File: src/rtl/seq_fsm_pkg.sv
// Shared definitions for the serial sync-pattern link (transmitter and detector).
// Contents: state encoding, default 1101 sync pattern, default payload width,
// and a small width helper.
package seq_fsm_pkg;

  localparam int unsigned DATA_W_DEF = 8;
  localparam int unsigned SYNC_W_DEF = 4;
  localparam logic [3:0]  SYNC_1101  = 4'b1101;

  // The 2-bit encoding is visible on the debug state port, so it is fixed explicitly.
  typedef enum logic [1:0] {
    S_IDLE = 2'b00,
    S_SYNC = 2'b01,
    S_DATA = 2'b10,
    S_PAR  = 2'b11
  } seq_state_e;

  function automatic int unsigned max_w(input int unsigned a, input int unsigned b);
    return (a > b) ? a : b;
  endfunction

endpackage

File: src/rtl/seq_piso.sv
// Loadable parallel-in / serial-out shift register, MSB first.
// Ports: clk, reset (sync, active-low), load (capture pdata),
//        shift (shift left, zero fill), pdata (parallel word), sout (current MSB).
// Load has priority over shift.
module seq_piso #(
  parameter int unsigned W = 12
) (
  input  logic         clk,
  input  logic         reset,
  input  logic         load,
  input  logic         shift,
  input  logic [W-1:0] pdata,
  output logic         sout
);

  logic [W-1:0] r_sreg;

  // Zero fill means the register is empty once a whole frame has shifted out.
  always_ff @(posedge clk) begin
    if (!reset) begin
      r_sreg <= '0;
    end else if (load) begin
      r_sreg <= pdata;
    end else if (shift) begin
      r_sreg <= {r_sreg[W-2:0], 1'b0};
    end
  end

  assign sout = r_sreg[W-1];

endmodule

File: src/rtl/seq_frame_tx.sv
// Serial frame transmitter: accepts a DATA_W-bit word over valid/ready and sends
// SYNC then the word, MSB first, one bit per clk on dout. Back-to-back frames
// with no idle bit are possible by accepting during the last bit.
// Ports: clk, reset (sync, active-low), din_valid/din/din_ready (input handshake),
//        dout (registered serial bit), frame_act (frame bit on dout),
//        last (final bit of the frame), state (FSM state for debug).
// Build option: define SEQ_TX_PARITY_EN to append one even-parity bit (^din).
module seq_frame_tx
  import seq_fsm_pkg::*;
#(
  parameter int unsigned        DATA_W = DATA_W_DEF,
  parameter int unsigned        SYNC_W = SYNC_W_DEF,
  parameter logic [SYNC_W-1:0]  SYNC   = SYNC_W'(SYNC_1101)
) (
  input  logic              clk,
  input  logic              reset,
  input  logic              din_valid,
  input  logic [DATA_W-1:0] din,
  output logic              din_ready,
  output logic              dout,
  output logic              frame_act,
  output logic              last,
  output logic [1:0]        state
);

`ifdef SEQ_TX_PARITY_EN
  localparam int unsigned PAR_W = 1;
`else
  localparam int unsigned PAR_W = 0;
`endif
  localparam int unsigned FRM_W = SYNC_W + DATA_W + PAR_W;
  localparam int unsigned MAX_W = max_w(SYNC_W, DATA_W);
  localparam int unsigned CNT_W = (MAX_W > 1) ? $clog2(MAX_W) : 1;

  seq_state_e         r_state;
  logic [CNT_W-1:0]   r_cnt;
  logic               r_frame_act;
  logic               r_last;

  logic               w_accept;
  logic               w_bad_state;
  logic               w_load;
  logic               w_shift;
  logic [FRM_W-1:0]   w_frame;
  logic [FRM_W-1:0]   w_pdata;
  logic               w_sout;

  // Whole frame is built at accept time, so later din changes cannot leak in.
`ifdef SEQ_TX_PARITY_EN
  assign w_frame     = {SYNC, din, ^din};
  assign w_bad_state = 1'b0;
`else
  assign w_frame     = {SYNC, din};
  assign w_bad_state = (r_state == S_PAR);
`endif

  assign din_ready = (r_state == S_IDLE) || r_last;
  assign w_accept  = din_valid && din_ready;

  // An illegal state also reloads zeros so dout is clean when falling back to IDLE.
  assign w_load  = w_accept || w_bad_state;
  assign w_pdata = w_accept ? w_frame : '0;
  assign w_shift = (r_state != S_IDLE);

  seq_piso #(.W(FRM_W)) u_piso (
    .clk   (clk),
    .reset (reset),
    .load  (w_load),
    .shift (w_shift),
    .pdata (w_pdata),
    .sout  (w_sout)
  );

  // Frame sequencer; last is registered one cycle ahead so it lines up with the final bit.
  always_ff @(posedge clk) begin
    if (!reset) begin
      r_state     <= S_IDLE;
      r_cnt       <= '0;
      r_frame_act <= 1'b0;
      r_last      <= 1'b0;
    end else if (w_accept) begin
      r_state     <= S_SYNC;
      r_cnt       <= CNT_W'(SYNC_W - 1);
      r_frame_act <= 1'b1;
      r_last      <= 1'b0;
    end else begin
      case (r_state)
        S_IDLE: begin
          r_frame_act <= 1'b0;
          r_last      <= 1'b0;
        end
        S_SYNC: begin
          if (r_cnt == '0) begin
            r_state <= S_DATA;
            r_cnt   <= CNT_W'(DATA_W - 1);
            r_last  <= (PAR_W == 0) && (DATA_W == 1);
          end else begin
            r_cnt  <= r_cnt - CNT_W'(1);
            r_last <= 1'b0;
          end
        end
        S_DATA: begin
          if (r_cnt == '0) begin
`ifdef SEQ_TX_PARITY_EN
            r_state <= S_PAR;
            r_last  <= 1'b1;
`else
            r_state     <= S_IDLE;
            r_frame_act <= 1'b0;
            r_last      <= 1'b0;
`endif
          end else begin
            r_cnt  <= r_cnt - CNT_W'(1);
            r_last <= (PAR_W == 0) && (r_cnt == CNT_W'(1));
          end
        end
`ifdef SEQ_TX_PARITY_EN
        S_PAR: begin
          r_state     <= S_IDLE;
          r_frame_act <= 1'b0;
          r_last      <= 1'b0;
        end
`endif
        default: begin
          r_state     <= S_IDLE;
          r_cnt       <= '0;
          r_frame_act <= 1'b0;
          r_last      <= 1'b0;
        end
      endcase
    end
  end

  assign dout      = w_sout;
  assign frame_act = r_frame_act;
  assign last      = r_last;
  assign state     = r_state;

endmodule

File: config.mk
export PLATFORM = ihp-sg13g2
export DESIGN_NAME = seq_frame_tx
export DESIGN_NICKNAME = d
export VERILOG_FILES = /design/src/rtl/seq_fsm_pkg.sv /design/src/rtl/seq_piso.sv /design/src/rtl/seq_frame_tx.sv
export SDC_FILE = /design/constraint.sdc
export NUM_CORES = 1
export LEC_CHECK = 0
export BUFFER_PORTS_ARGS = -buffer_cell sg13g2_buf_2
export CAP_MARGIN = 30
export CORE_AREA = 17 17 80 83
export DETAILED_ROUTE_END_ITERATION = 7
export DIE_AREA = 0 0 97 100
export GPL_TIMING_DRIVEN = 0
export PLACE_DENSITY = 0.74
export RECOVER_POWER = 25
export SYNTH_ARGS = -nofsm -noshare
export SYNTH_HDL_FRONTEND = slang
export SYNTH_HIERARCHICAL = 1
export SYNTH_SLANG_ARGS = --single-unit
File: constraint.sdc
create_clock -name clk -period 1.3 [get_ports clk]
set_input_delay 0.13 -clock clk [delete_from_list [all_inputs] [get_ports clk]]
set_output_delay 0.13 -clock clk [all_outputs]
set_load 0.1 [all_outputs]
After elaboration in Yosys (flattened, before gate mapping)
Cells that the tools add are included.
{ "totals": {"register_bits": 19, "inputBits": 11, "output_inout_bits": 6, "elab_cells": 51} }
{ "classes": {"n_addsub": 1, "n_eq_ne": 12, "muxes": 14, "bitwise": 3, "reduce_logical": 14} }
{ "ops": {"columns": ["op", "count"], "rows": [
  ["$mux 12", 3],
  ["$ne 2x2->1 const B", 5],
  ["$ne 3x3->1 const B", 3],
  ["$pmux 3 s3", 1],
  ["$mux 2", 3],
  ["$mux 3", 2],
  ["$pmux 2 s3", 1],
  ["$reduce_and 2->1", 3],
  ["$reduce_and 3->1", 2],
  ["$eq 2x2->1 const B", 2],
  ["$reduce_bool 2->1", 2],
  ["$reduce_or 4->1", 1],
  ["$eq 3x1->1 const B", 1],
  ["$logic_not 3->1", 1],
  ["$mux 1", 3],
  ["$not 1->1", 3],
  ["$sub 3x1->3 const B", 1],
  ["$eq 2x1->1 const B", 1],
  ["$logic_not 2->1", 1],
  ["$logic_or 1x1->1", 2],
  ["$pmux 1 s2", 1],
  ["$reduce_or 2->1", 1],
  ["$logic_and 1x1->1", 1]
]} }

Logic depth before layout (Yosys ltp)
Gate-level depths: netlist (run 1).
{ "logic_depth": {"depth_word": 5, "ltp_mapped": 8, "depth_no_buf": 7} }

By module
The synthesis (run 1) kept the hierarchy.
{ "modules_own_cells": {"columns": ["module", "n_inst", "cells_each", "area_per_inst_um2", "seq_area_each_um2"], "rows": [
  ["seq_piso", 1, 67, 1193.8, 587.9],
  ["seq_frame_tx", 1, 58, 801.9, 342.9]
]} }

Worst setup path before layout (run 1)
OpenSTA, ideal clock, no wires.
{ "synth_timing": {"path_type": "reg-to-reg", "startpoint": "register r_state[0], in the netlist state[0]", "endpoint": "register u_piso.r_sreg[1]", "setup_ps": 123, "t_arrival_ps": 1356, "required_time_ps": 1177, "path_slack_ps": -179, "stages_incl_launch_ff": 9, "n_path_buf": 1, "synth_period_minus_slack_ps": 1479, "path_cell_list": "dfrbpq_1 > nor2_2 > o21ai_1 > inv_4 > a21o_1 > inv_4 > buf_8 > o21ai_1 > a21oi_1"} }
{ "synth_via": {"elab_chain_cells": 5, "elab_cells_between_ends": 9, "cone_classes": "eq/ne: 1; mux: 2; reduce/logical: 6"} }
{ "synth_rtl": {"columns": ["item", "line", "rtl"], "rows": [
  ["from (decl)", "seq_frame_tx.sv:35", "seq_state_e r_state;"],
  ["from (signal assigned)", "seq_frame_tx.sv:77", "r_state <= S_IDLE;"],
  ["from (signal assigned)", "seq_frame_tx.sv:82", "r_state <= S_SYNC;"],
  ["from (signal assigned)", "seq_frame_tx.sv:94", "r_state <= S_DATA;"],
  ["$logic_not 2->1 (*)", "seq_frame_tx.sv:57", "assign din_ready = (r_state == S_IDLE) || r_last;"],
  ["$logic_or 1x1->1 (*)", "seq_frame_tx.sv:57", null],
  ["$logic_and 1x1->1 (*)", "seq_frame_tx.sv:58", "assign w_accept = din_valid && din_ready;"],
  ["net w_accept", "seq_frame_tx.sv:40", "logic w_accept;"],
  ["$logic_or 1x1->1 (*)", "seq_frame_tx.sv:61", "assign w_load = w_accept || w_bad_state;"],
  ["net w_load", "seq_frame_tx.sv:42", "logic w_load;"],
  ["$mux 12 or $reduce_bool 2->1 (tied branches)", null, null],
  ["to (signal assigned)", "seq_piso.sv:23", "r_sreg <= pdata;"],
  ["to (signal assigned)", "seq_piso.sv:25", "r_sreg <= {r_sreg[W-2:0], 1'b0};"],
  ["to (decl)", "seq_piso.sv:16", "logic [W-1:0] r_sreg;"]
]} }
The timed path passes the listed nets; every way through them passes the cells marked *.
A chain may end at the register's enable or synchronous reset.

Worst setup path in the final report (run 1)
{ "layout_timing": {"startpoint": "register r_state[1], in the netlist state[1]", "endpoint": "register u_piso.r_sreg[8]"} }
The elaborated chain is that of the path after synthesis.

==> results by group, run 1 <==
Floorplan
  – Number of cell rows: 16
  – Initial Util: 52.9%
  – Core area: 3770 um^2
  – Die ar.: 9700 um^2
  – TAP cells: 0
  – Die Span X: 97 um
  – Io pins: 17
  – Die Y-Extent: 100 um

Power
  – Internal Power: 1.11 mW
  – P_sw: 0.346 mW
  – Peak VDD IR: 4.27 mV
  – Sequential share of power: 61.2%
  – Power Density: 589 nW/um^2
  – Switch share: 23.9%
  – Leak: 95.1 nW
  – Logic gate share of total power: 23.0%
  – Part of the power in the clock network: 15.8%
  – Pwr Total: 1.45 mW

Final layout
  – Fin cells: 178
  – Fraction of layout cells with a size suffix above 1: 22.5%
  – Layout area overhead: 23.5%
  – Final net count: 188
  – Fin util: 65.3%
  – Most frequent cells in the layout: 28 x o21ai_1, 20 x buf_2, 19 x tiehi
  – ANT cells: 0
  – Layout Cell Area excl Fill: 2470 um^2
  – Commonest non-fill, non-tap cell in the layout: o21ai_1
  – FILL cells: 204

Critical path
  – Critical setup path kind: flop to flop
  – CP startpoint kind: flop
  – Max FO, Critical Path: 8
  – Slowest CP cell: dfrbpq_2
  – CP required: 1.37 ns
  – CP cell instances: buf_8 -> nor2_2 -> o21ai_1 -> buf_2 -> inv_4 -> buf_8 -> a21o_1 -> inv_4 -> buf_8 -> buf_8 -> o21ai_1 -> a21oi_1
  – CP peak stage delay: 0.20 ns
  – Worst r2r path cells: 12
  – Worst r2r dst: u_piso/r_sreg[8]$_SDFFE_PN0P_
  – RR Startpoint: state[1]$_SDFFE_PP0P_
  – Arrival @ worst endpoint: 1.27 ns
  – Worst Setup End Kind: flop
  – Setup slack, reg-to-reg: 0.1 ns
  – Most used cell, CP: buf_8

Placement
  – Port bufs: 16
  – Post-Place Cell Area: 2330 um^2
  – Dpl hpwl: 2470 um
  – Post-placement cell count: 166
  – GP Congestion: 0.458

Timing
  – Final setup viols: 0
  – Pins over their fanout limit: 0
  – Final Hold Viols: 0
  – Slew Limit Fails: 0
  – Fin crit period: 1.20 ns
  – Layout Skew: 0.0107 ns
  – RSZ-0062 raised after global routing: no
  – Slew HR: 83.2%
  – Setup TNS: 0 ns
  – Final period util: 92.7%
  – FMAX: 0.830 GHz
  – Worst Max-Slew Pin Slew: 0.422 ns

GRT
  – Grt peak-use layer: Metal2
  – Initial antenna violation count: 0
  – Metal2 Usage GRT: 14.9%
  – GRT Total Usage: 5.56%
  – Largest net degree at the start of global routing: 9
  – Metal3 Use GR: 8.36%
  – Number of global-route vias before repair: 973
  – Grt Metal4 use: 0%
  – First-pass GRT wire length: 5640 um
  – GR Overflow Total: 0

Detailed routing
  – DRT iter0 DRCs: 72
  – DRC: 0
  – Routed wire length: 3490 um
  – Antenna Nets Post-Route: 0
  – Routed wire length per instance: 19.6 um
  – Pre-antenna DRT Iters: 4
  – Via count: 969
  – Via-to-Cell Ratio: 5.44

Logic synthesis
  – Sequential area share after synthesis: 46.6%
  – Synth cell types: 23
  – Synthesized cell area: 2000 um^2
  – Synth Area per Inst: 16.0 um^2
  – Ys Warns: 4
  – Yosys reg bits: 19
  – Cell count after synthesis: 125

Min path
  – Worst min path class: input pin to flop
  – Hold path start: reset
  – Hold endpoint: r_cnt[2]$_SDFFE_PP0P_
  – Worst hold path cell count: 3

CTS
  – Clk sink count: 19
  – Worst skew pair latency: 0.20 ns
  – CTS clock-pin slew for the worst setup and hold paths: 0.07 ns
  – Inserted Clock Buffers: 5
  – Max clock buf depth: 2
  – CTS Root Cell: buf_2
  – H-tree lvl count: 2
  – CTS Hold Bufs: 0
  – CTS tree: done

Flow run
  – Max cap viols: 0

Run status
  – Status: complete, no violations
[metrics by stage]
step	hold WS, ns	worst slack [ns]
finish	0.124	0.0955
floorplan	0.217	0.0111
detailed placement	0.308	-0.418
CTS	0.123	0.0300
global placement	0.299	-0.00100
global route	0.117	0.00843
[logic make-up (layout without fill, tap and decap cells)]
family / count (synthesis) / in the layout / share of synthesized area [%]
buf+inv: 12 / 48 / 8.00
simple gates: 40 / 40 / 20.3
flops: 19 / 19 / 46.6
other cells: 3 / 20 / 1.09
compound gates: 51 / 51 / 24.0
[cells in the mapped netlist]
library cell | count | share of area [%]
nor3_1 | 1 | 0.45
nor2b_1 | 4 | 1.8
buf_16 | 1 | 2.3
a21oi_1 | 18 | 8.2
nand2b_2 | 8 | 5.8
a221oi_1 | 1 | 0.73
a22oi_1 | 2 | 1.1
dfrbpq_1 | 19 | 47
tielo | 1 | 0.36
and3_1 | 1 | 0.64
tiehi | 2 | 0.73
inv_1 | 5 | 1.4
inv_4 | 2 | 1.1
nor2_2 | 1 | 0.55
o21ai_1 | 28 | 13
and2_1 | 10 | 4.5
buf_8 | 2 | 2.4
buf_2 | 2 | 0.91
and4_1 | 1 | 0.73
nand2_1 | 2 | 0.73
nor2_1 | 5 | 1.8
nand2b_1 | 7 | 3.2
a21o_1 | 2 | 1.3
[final cells by class]
class / count / area [um^2] / area share, %
buffer: 5 / 111 / 4.49
clock buffer: 7 / 59.9 / 2.43
clock inverter: 1 / 5.44 / 0.221
inverter: 7 / 49.0 / 1.99
multi-input combinational: 91 / 884 / 35.8
sequential: 19 / 936 / 38.0
tie: 20 / 145 / 5.89
timing repair buffer: 28 / 276 / 11.2
[flip-flops by register name, summed over array words and instances, names as in the netlist]
name / cells
u_piso/r_sreg: 12
last: 1
state: 2
r_cnt: 3
frame_act: 1
[worst max path at each step]
stage               depth (start not counted)                       endpoint             startpoint
finish                                     12  u_piso/r_sreg[8]$_SDFFE_PN0P_  state[1]$_SDFFE_PP0P_
global route                               12  u_piso/r_sreg[8]$_SDFFE_PN0P_  state[1]$_SDFFE_PP0P_
CTS                                        12  u_piso/r_sreg[8]$_SDFFE_PN0P_  state[1]$_SDFFE_PP0P_
detailed placement                         11  u_piso/r_sreg[6]$_SDFFE_PN0P_  state[1]$_SDFFE_PP0P_
global placement                            7  u_piso/r_sreg[3]$_SDFFE_PN0P_  state[1]$_SDFFE_PP0P_
floorplan                                   8  u_piso/r_sreg[1]$_SDFFE_PN0P_  state[0]$_SDFFE_PN0P_
[worst max-delay path, delay by kind of cell, from the launching register on]
family	cells	cell delay, ns
AO/OA/AOI/OAI	4	0.36
AND/OR/NAND/NOR	1	0.03
buffers and inverters	7	0.48
flip-flops	1	0.20
[power groups by stage]
stage	Combinational (mW)	Sequential (mW)	Clock, mW
global route	0.364	0.892	0.264
detailed placement	0.312	0.901	0
floorplan	0.209	0.933	0
CTS	0.323	0.887	0.237
global placement	0.295	0.901	0
finish	0.334	0.888	0.230
[repair_timing]
item,4_1_cts,5_1_grt
resized for setup,7,3
endpoints found under the setup margin,12,9
pin swaps,1,1
setup buffers,3,1
[metal layers]
layer / vias up / wire (um)
Metal1: 525 / -
Metal2: 407 / 1890
Metal3: 37 / 1460
Metal4: 0 / 143
Metal5: - / 0
(Power assumes the default switching activity.)
==> run 2: changes to the inputs <==
==> constraint.sdc (replaced) <==
create_clock -name clk -period 1.23 [get_ports clk]
set_input_delay 0.123 -clock clk [delete_from_list [all_inputs] [get_ports clk]]
set_output_delay 0.123 -clock clk [all_outputs]
set_load 0.1 [all_outputs]
==> results by group, run 2 (same netlist as run 1, synthesis figures left out) <==
Power
  – Logic gate share of total power: 22.9%
  – Part of the power in the clock network: 15.9%
  – Pwr Total: 1.53 mW
  – P_sw: 0.367 mW
  – Sequential share of power: 61.1%
  – Internal Power: 1.16 mW
  – Power Density: 625 nW/um^2
  – Peak VDD IR: 6.66 mV
  – Switch share: 24.0%
  – Leak: 94.0 nW

Critical path
  – Arrival @ worst endpoint: 1.23 ns
  – Max FO, Critical Path: 8
  – Critical setup path kind: flop to flop
  – CP required: 1.30 ns
  – Worst Setup End Kind: flop
  – CP startpoint kind: flop

CTS
  – CTS Root Cell: buf_2
  – Inserted Clock Buffers: 5
  – CTS Hold Bufs: 0
  – Clk sink count: 19
  – H-tree lvl count: 2
  – Worst skew pair latency: 0.20 ns
  – Max clock buf depth: 2
  – CTS clock-pin slew for the worst setup and hold paths: 0.07 ns
  – CTS tree: done

Final layout
  – Commonest non-fill, non-tap cell in the layout: o21ai_1
  – Final net count: 189
  – Most frequent cells in the layout: 28 x o21ai_1, 22 x buf_2, 19 x tiehi
  – ANT cells: 0
  – Most flop-heavy register: u_piso/r_sreg
  – Max reg flops: 12
  – Fraction of layout cells with a size suffix above 1: 22.9%
  – FILL cells: 209
  – Layout area overhead: 22.8%

Timing
  – Pins over their fanout limit: 0
  – Slew HR: 83.4%
  – FMAX: 0.863 GHz
  – Final period util: 94.2%
  – Worst Max-Slew Pin Slew: 0.417 ns
  – Hold Slack: 0.123 ns
  – Fin crit period: 1.16 ns
  – Layout Skew: 0.0115 ns
  – Worst setup margin: 0.0712 ns
  – Slew Limit Fails: 0
  – Final setup viols: 0
  – Final Hold Viols: 0

Floorplan
  – Initial Util: 52.9%
  – Die ar.: 9700 um^2
  – TAP cells: 0
  – Die Span X: 97 um
  – Io pins: 17
  – Number of cell rows: 16
  – Die Y-Extent: 100 um
  – Core area: 3770 um^2

Min path
  – Worst min path class: input pin to flop

Detailed routing
  – Via-to-Cell Ratio: 5.37
  – Via count: 961
  – DRC: 0
  – DRT iter0 DRCs: 49
  – Pre-antenna DRT Iters: 4
  – Routed wire length: 3540 um
  – Antenna Nets Post-Route: 0
  – Routed wire length per instance: 19.8 um

GRT
  – GRT Total Usage: 5.92%
  – Largest net degree at the start of global routing: 9
  – First-pass GRT wire length: 5890 um
  – Number of global-route vias before repair: 995
  – Initial antenna violation count: 0
  – GR Overflow Total: 0

Placement
  – Dpl hpwl: 2610 um
  – GP Congestion: 0.458
  – Pre-CTS WS: -0.364 ns
  – Port bufs: 16

Flow run
  – Max cap viols: 0

Run status
  – Status: complete, no violations
run 2: cell types whose count changed in the layout (fill, tap and decap cells not counted):
cell | previous run | this run
buf_2 | 20 | 22
buf_8 | 5 | 3
buf_4 | 0 | 1
run 2: final timing paths:
kind | start | endpoint | slack, ns | cells after the start
worst max-delay path | state[0]$_SDFFE_PN0P_ | u_piso/r_sreg[8]$_SDFFE_PN0P_ | 0.07 | 11
worst max register to register | state[0]$_SDFFE_PN0P_ | u_piso/r_sreg[8]$_SDFFE_PN0P_ | 0.07 | 11
worst min register to register | frame_act$_SDFFE_PN0P_ | frame_act$_SDFFE_PN0P_ | 0.32 | 2
worst min-delay path | reset | r_cnt[2]$_SDFFE_PP0P_ | 0.12 | 3
run 2: power by group through the flow:
| stage | Combinational, mW | Sequential, mW | Clock [mW] |
|---|---|---|---|
| 2_1_floorplan | 0.221 | 0.986 | 0 |
| 3_3_place_gp | 0.311 | 0.952 | 0 |
| 3_5_place_dp | 0.331 | 0.953 | 0 |
| 4_1_cts | 0.345 | 0.936 | 0.253 |
| 5_1_grt | 0.383 | 0.940 | 0.281 |
| 6_report | 0.351 | 0.937 | 0.244 |
run 2: final cells by class:
class	count	area, um^2	share of cell area [%]
timing repair buffer	29	261	10.7
buffer	5	111	4.52
sequential	19	936	38.2
multi-input combinational	91	884	36.0
clock buffer	7	59.9	2.44
clock inverter	1	5.44	0.222
tie	20	145	5.92
inverter	7	49.0	2.00
run 2: critical path, cell delays in order (launching register included):
cell and delay, ns:
dfrbpq_2 0.21, nor2_2 0.04, o21ai_1 0.09, buf_2 0.12
inv_4 0.03, buf_4 0.09, a21o_1 0.14, inv_4 0.04
buf_8 0.07, buf_8 0.07, o21ai_1 0.07, a21oi_1 0.07
run 2: timing repair:
item                       in CTS  in global routing
pin swaps                       1                  0
setup buffers                   4                  1
gates resized for setup         4                  2
setup endpoints to repair      12                 10
run 2: stage by stage:
step / area (um^2) / setup TNS, ns / util (%) / cells
after floorplan: 2120 / -0.564 / - / 142
after global routing: 2450 / -0.000264 / 65.0 / 179
after CTS: 2430 / 0 / 64.5 / 178
after detailed placement: 2330 / -3.56 / 61.7 / 166
final: 2450 / 0 / 65.0 / 179
after global placement: 2270 / -0.687 / 60.1 / 158
run 2: per-layer routing:
metal   vias to the layer above  global-route usage, %  routed length, um
Metal5                        -                      0                  3
Metal4                        2                      0                165
Metal3                       22                   8.66               1460
Metal1                      527                      -                  -
Metal2                      410                   16.1               1910
==> run 3: changes to the inputs <==
--- a/config.mk
+++ b/config.mk
@@ -7,11 +7,13 @@
 export LEC_CHECK = 0
 export BUFFER_PORTS_ARGS = -buffer_cell sg13g2_buf_2
 export CAP_MARGIN = 30
-export CORE_AREA = 17 17 80 83
+export CELL_PAD_IN_SITES_DETAIL_PLACEMENT = 1
+export CELL_PAD_IN_SITES_GLOBAL_PLACEMENT = 1
+export CORE_MARGIN = 17
+export CORE_UTILIZATION = 45
 export DETAILED_ROUTE_END_ITERATION = 7
-export DIE_AREA = 0 0 97 100
 export GPL_TIMING_DRIVEN = 0
-export PLACE_DENSITY = 0.74
+export PLACE_DENSITY_LB_ADDON = 0.1
 export RECOVER_POWER = 25
 export SYNTH_ARGS = -nofsm -noshare
 export SYNTH_HDL_FRONTEND = slang
==> results by group, run 3 (same netlist as run 1, synthesis figures left out) <==
Detailed routing
  – Metal2 WL: 2270 um
  – Antenna Nets Post-Route: 0
  – Pre-antenna DRT Iters: 4
  – DR WL Metal4: 26 um
  – DRT iter0 DRCs: 29
  – Via count: 956
  – Via-to-Cell Ratio: 5.17
  – Routed wire length: 3880 um
  – DRC: 0
  – Max Used Layer: Metal4
  – Routed wire length per instance: 21.0 um
  – Metal3 wire len: 1580 um

Final layout
  – Fin cells: 185
  – Most flop-heavy register: u_piso/r_sreg
  – Layout Cell Area excl Fill: 2530 um^2
  – Most frequent cells in the layout: 28 x o21ai_1, 21 x buf_2, 20 x buf_1
  – Fraction of layout cells with a size suffix above 1: 22.2%
  – Fin util: 59.5%
  – ANT cells: 0
  – Max reg flops: 12
  – Layout area overhead: 26.8%
  – FILL cells: 312
  – Final net count: 195
  – Commonest non-fill, non-tap cell in the layout: o21ai_1

Min path
  – Worst min path class: input pin to flop
  – Worst hold path cell count: 3
  – Hold endpoint: u_piso/r_sreg[11]$_SDFFE_PN0P_
  – Hold path start: reset

Timing
  – Final period util: 92.3%
  – Pins over their fanout limit: 0
  – Final Hold Viols: 0
  – Layout Skew: 0.00656 ns
  – FMAX: 0.880 GHz
  – Final setup viols: 0
  – RSZ-0062 raised after global routing: yes
  – Slew HR: 83.3%
  – Worst Max-Slew Pin Slew: 0.418 ns
  – Slew Limit Fails: 0
  – Fin crit period: 1.14 ns

Run status
  – Status: complete, no violations

Floorplan
  – Die Span X: 101 um
  – Io pins: 17
  – Initial Util: 46.9%
  – Die Y-Extent: 101 um
  – Die ar.: 10100 um^2
  – TAP cells: 0
  – Number of cell rows: 17
  – Core area: 4260 um^2

Critical path
  – Max FO, Critical Path: 8
  – Slowest CP cell: dfrbpq_2
  – Worst r2r path cells: 11
  – Setup slack, reg-to-reg: 0.09 ns
  – Arrival @ worst endpoint: 1.21 ns
  – CP startpoint kind: flop
  – CP peak stage delay: 0.21 ns
  – RR Startpoint: state[1]$_SDFFE_PP0P_
  – CP cell instances: nor2_2 -> o21ai_1 -> buf_2 -> inv_4 -> buf_8 -> a21o_1 -> inv_4 -> buf_8 -> buf_16 -> o21ai_1 -> a21oi_1
  – Worst r2r dst: u_piso/r_sreg[8]$_SDFFE_PN0P_
  – Critical setup path kind: flop to flop
  – Worst Setup End Kind: flop
  – CP required: 1.30 ns

Placement
  – Post-Place Cell Area: 2330 um^2
  – Port bufs: 16
  – Dpl hpwl: 2980 um
  – Post-placement cell count: 166
  – GP Congestion: 0.454

Flow run
  – Max cap viols: 0

GRT
  – Number of global-route vias before repair: 1082
  – Largest net degree at the start of global routing: 9
  – GR Overflow Total: 0
  – Initial antenna violation count: 0
  – First-pass GRT wire length: 6550 um
  – GRT Total Usage: 6.06%

CTS
  – Clk sink count: 19
  – Max clock buf depth: 2
  – Worst skew pair latency: 0.20 ns
  – CTS Hold Bufs: 0
  – H-tree lvl count: 2
  – Inserted Clock Buffers: 5
  – CTS tree: done
  – CTS clock-pin slew for the worst setup and hold paths: 0.06 ns
  – CTS Root Cell: buf_2

Power
  – Pwr Total: 1.56 mW
  – Peak VDD IR: 4.88 mV
  – Leak: 99.8 nW
  – Power Density: 616 nW/um^2
run 3: cell types whose count changed in the layout (fill, tap and decap cells not counted), sizes merged:
| cell | delta |
|---|---|
| buf | +6 |
run 3: cell type report:
cell class                      instances  area, um^2  area share (%)
Clock inverter                          1        5.44           0.215
Buffer                                  5         111            4.37
Clock buffer                            7        59.9            2.37
Inverter                                7        49.0            1.94
Multi-Input combinational cell         91         884            34.9
Sequential cell                        19         936            37.0
Timing Repair Buffer                   35         341            13.5
Tie cell                               20         145            5.73
run 3: per-stage QoR:
stage / TNS, ns / hold WS, ns / setup slack, ns
after detailed placement: -3.67 / 0.300 / -0.376
after global placement: -1.01 / 0.298 / -0.101
after CTS: 0 / 0.107 / 0.0290
after floorplan: -0.564 / 0.210 / -0.0589
after global routing: -0.0576 / 0.108 / -0.0210
final: 0 / 0.118 / 0.0942
run 3: timing repair:
| action | in CTS | in global routing |
|---|---|---|
| pin swaps | 1 | 3 |
| endpoints found under the setup margin | 12 | 9 |
| setup buffers | 4 | 7 |
| resized for setup | 5 | 4 |
run 3: how the worst max path moves through the flow:
stage                           from                             end  slack (ns)
3_5_place_dp   state[0]$_SDFFE_PN0P_   u_piso/r_sreg[8]$_SDFFE_PN0P_       -0.38
3_3_place_gp   state[1]$_SDFFE_PP0P_   u_piso/r_sreg[2]$_SDFFE_PN0P_       -0.10
4_1_cts        state[1]$_SDFFE_PP0P_   u_piso/r_sreg[8]$_SDFFE_PN0P_        0.03
5_1_grt        state[1]$_SDFFE_PP0P_  u_piso/r_sreg[10]$_SDFFE_PN0P_       -0.02
2_1_floorplan  state[0]$_SDFFE_PN0P_   u_piso/r_sreg[1]$_SDFFE_PN0P_       -0.06
6_report       state[1]$_SDFFE_PP0P_   u_piso/r_sreg[8]$_SDFFE_PN0P_        0.09
run 3: layer usage:
metal,GRT usage (%),up-vias
Metal1,-,540
Metal4,0,0
Metal5,0,-
Metal3,8.71,8
Metal2,16.5,408
run 3: worst max-delay path, delay by kind of cell (launching register included):
kind | cells | cell delay, ns
buffers and inverters | 6 | 0.39
AOI/OAI and AO/OA | 4 | 0.36
DFF | 1 | 0.21
and+or+nand+nor | 1 | 0.04
run 3: power breakdown:
part | internal, mW | switching (mW) | total (mW)
registers | 0.911 | 0.0252 | 0.936
clock network | 0.101 | 0.145 | 0.246
logic | 0.168 | 0.208 | 0.377
total | 1.18 | 0.378 | 1.56
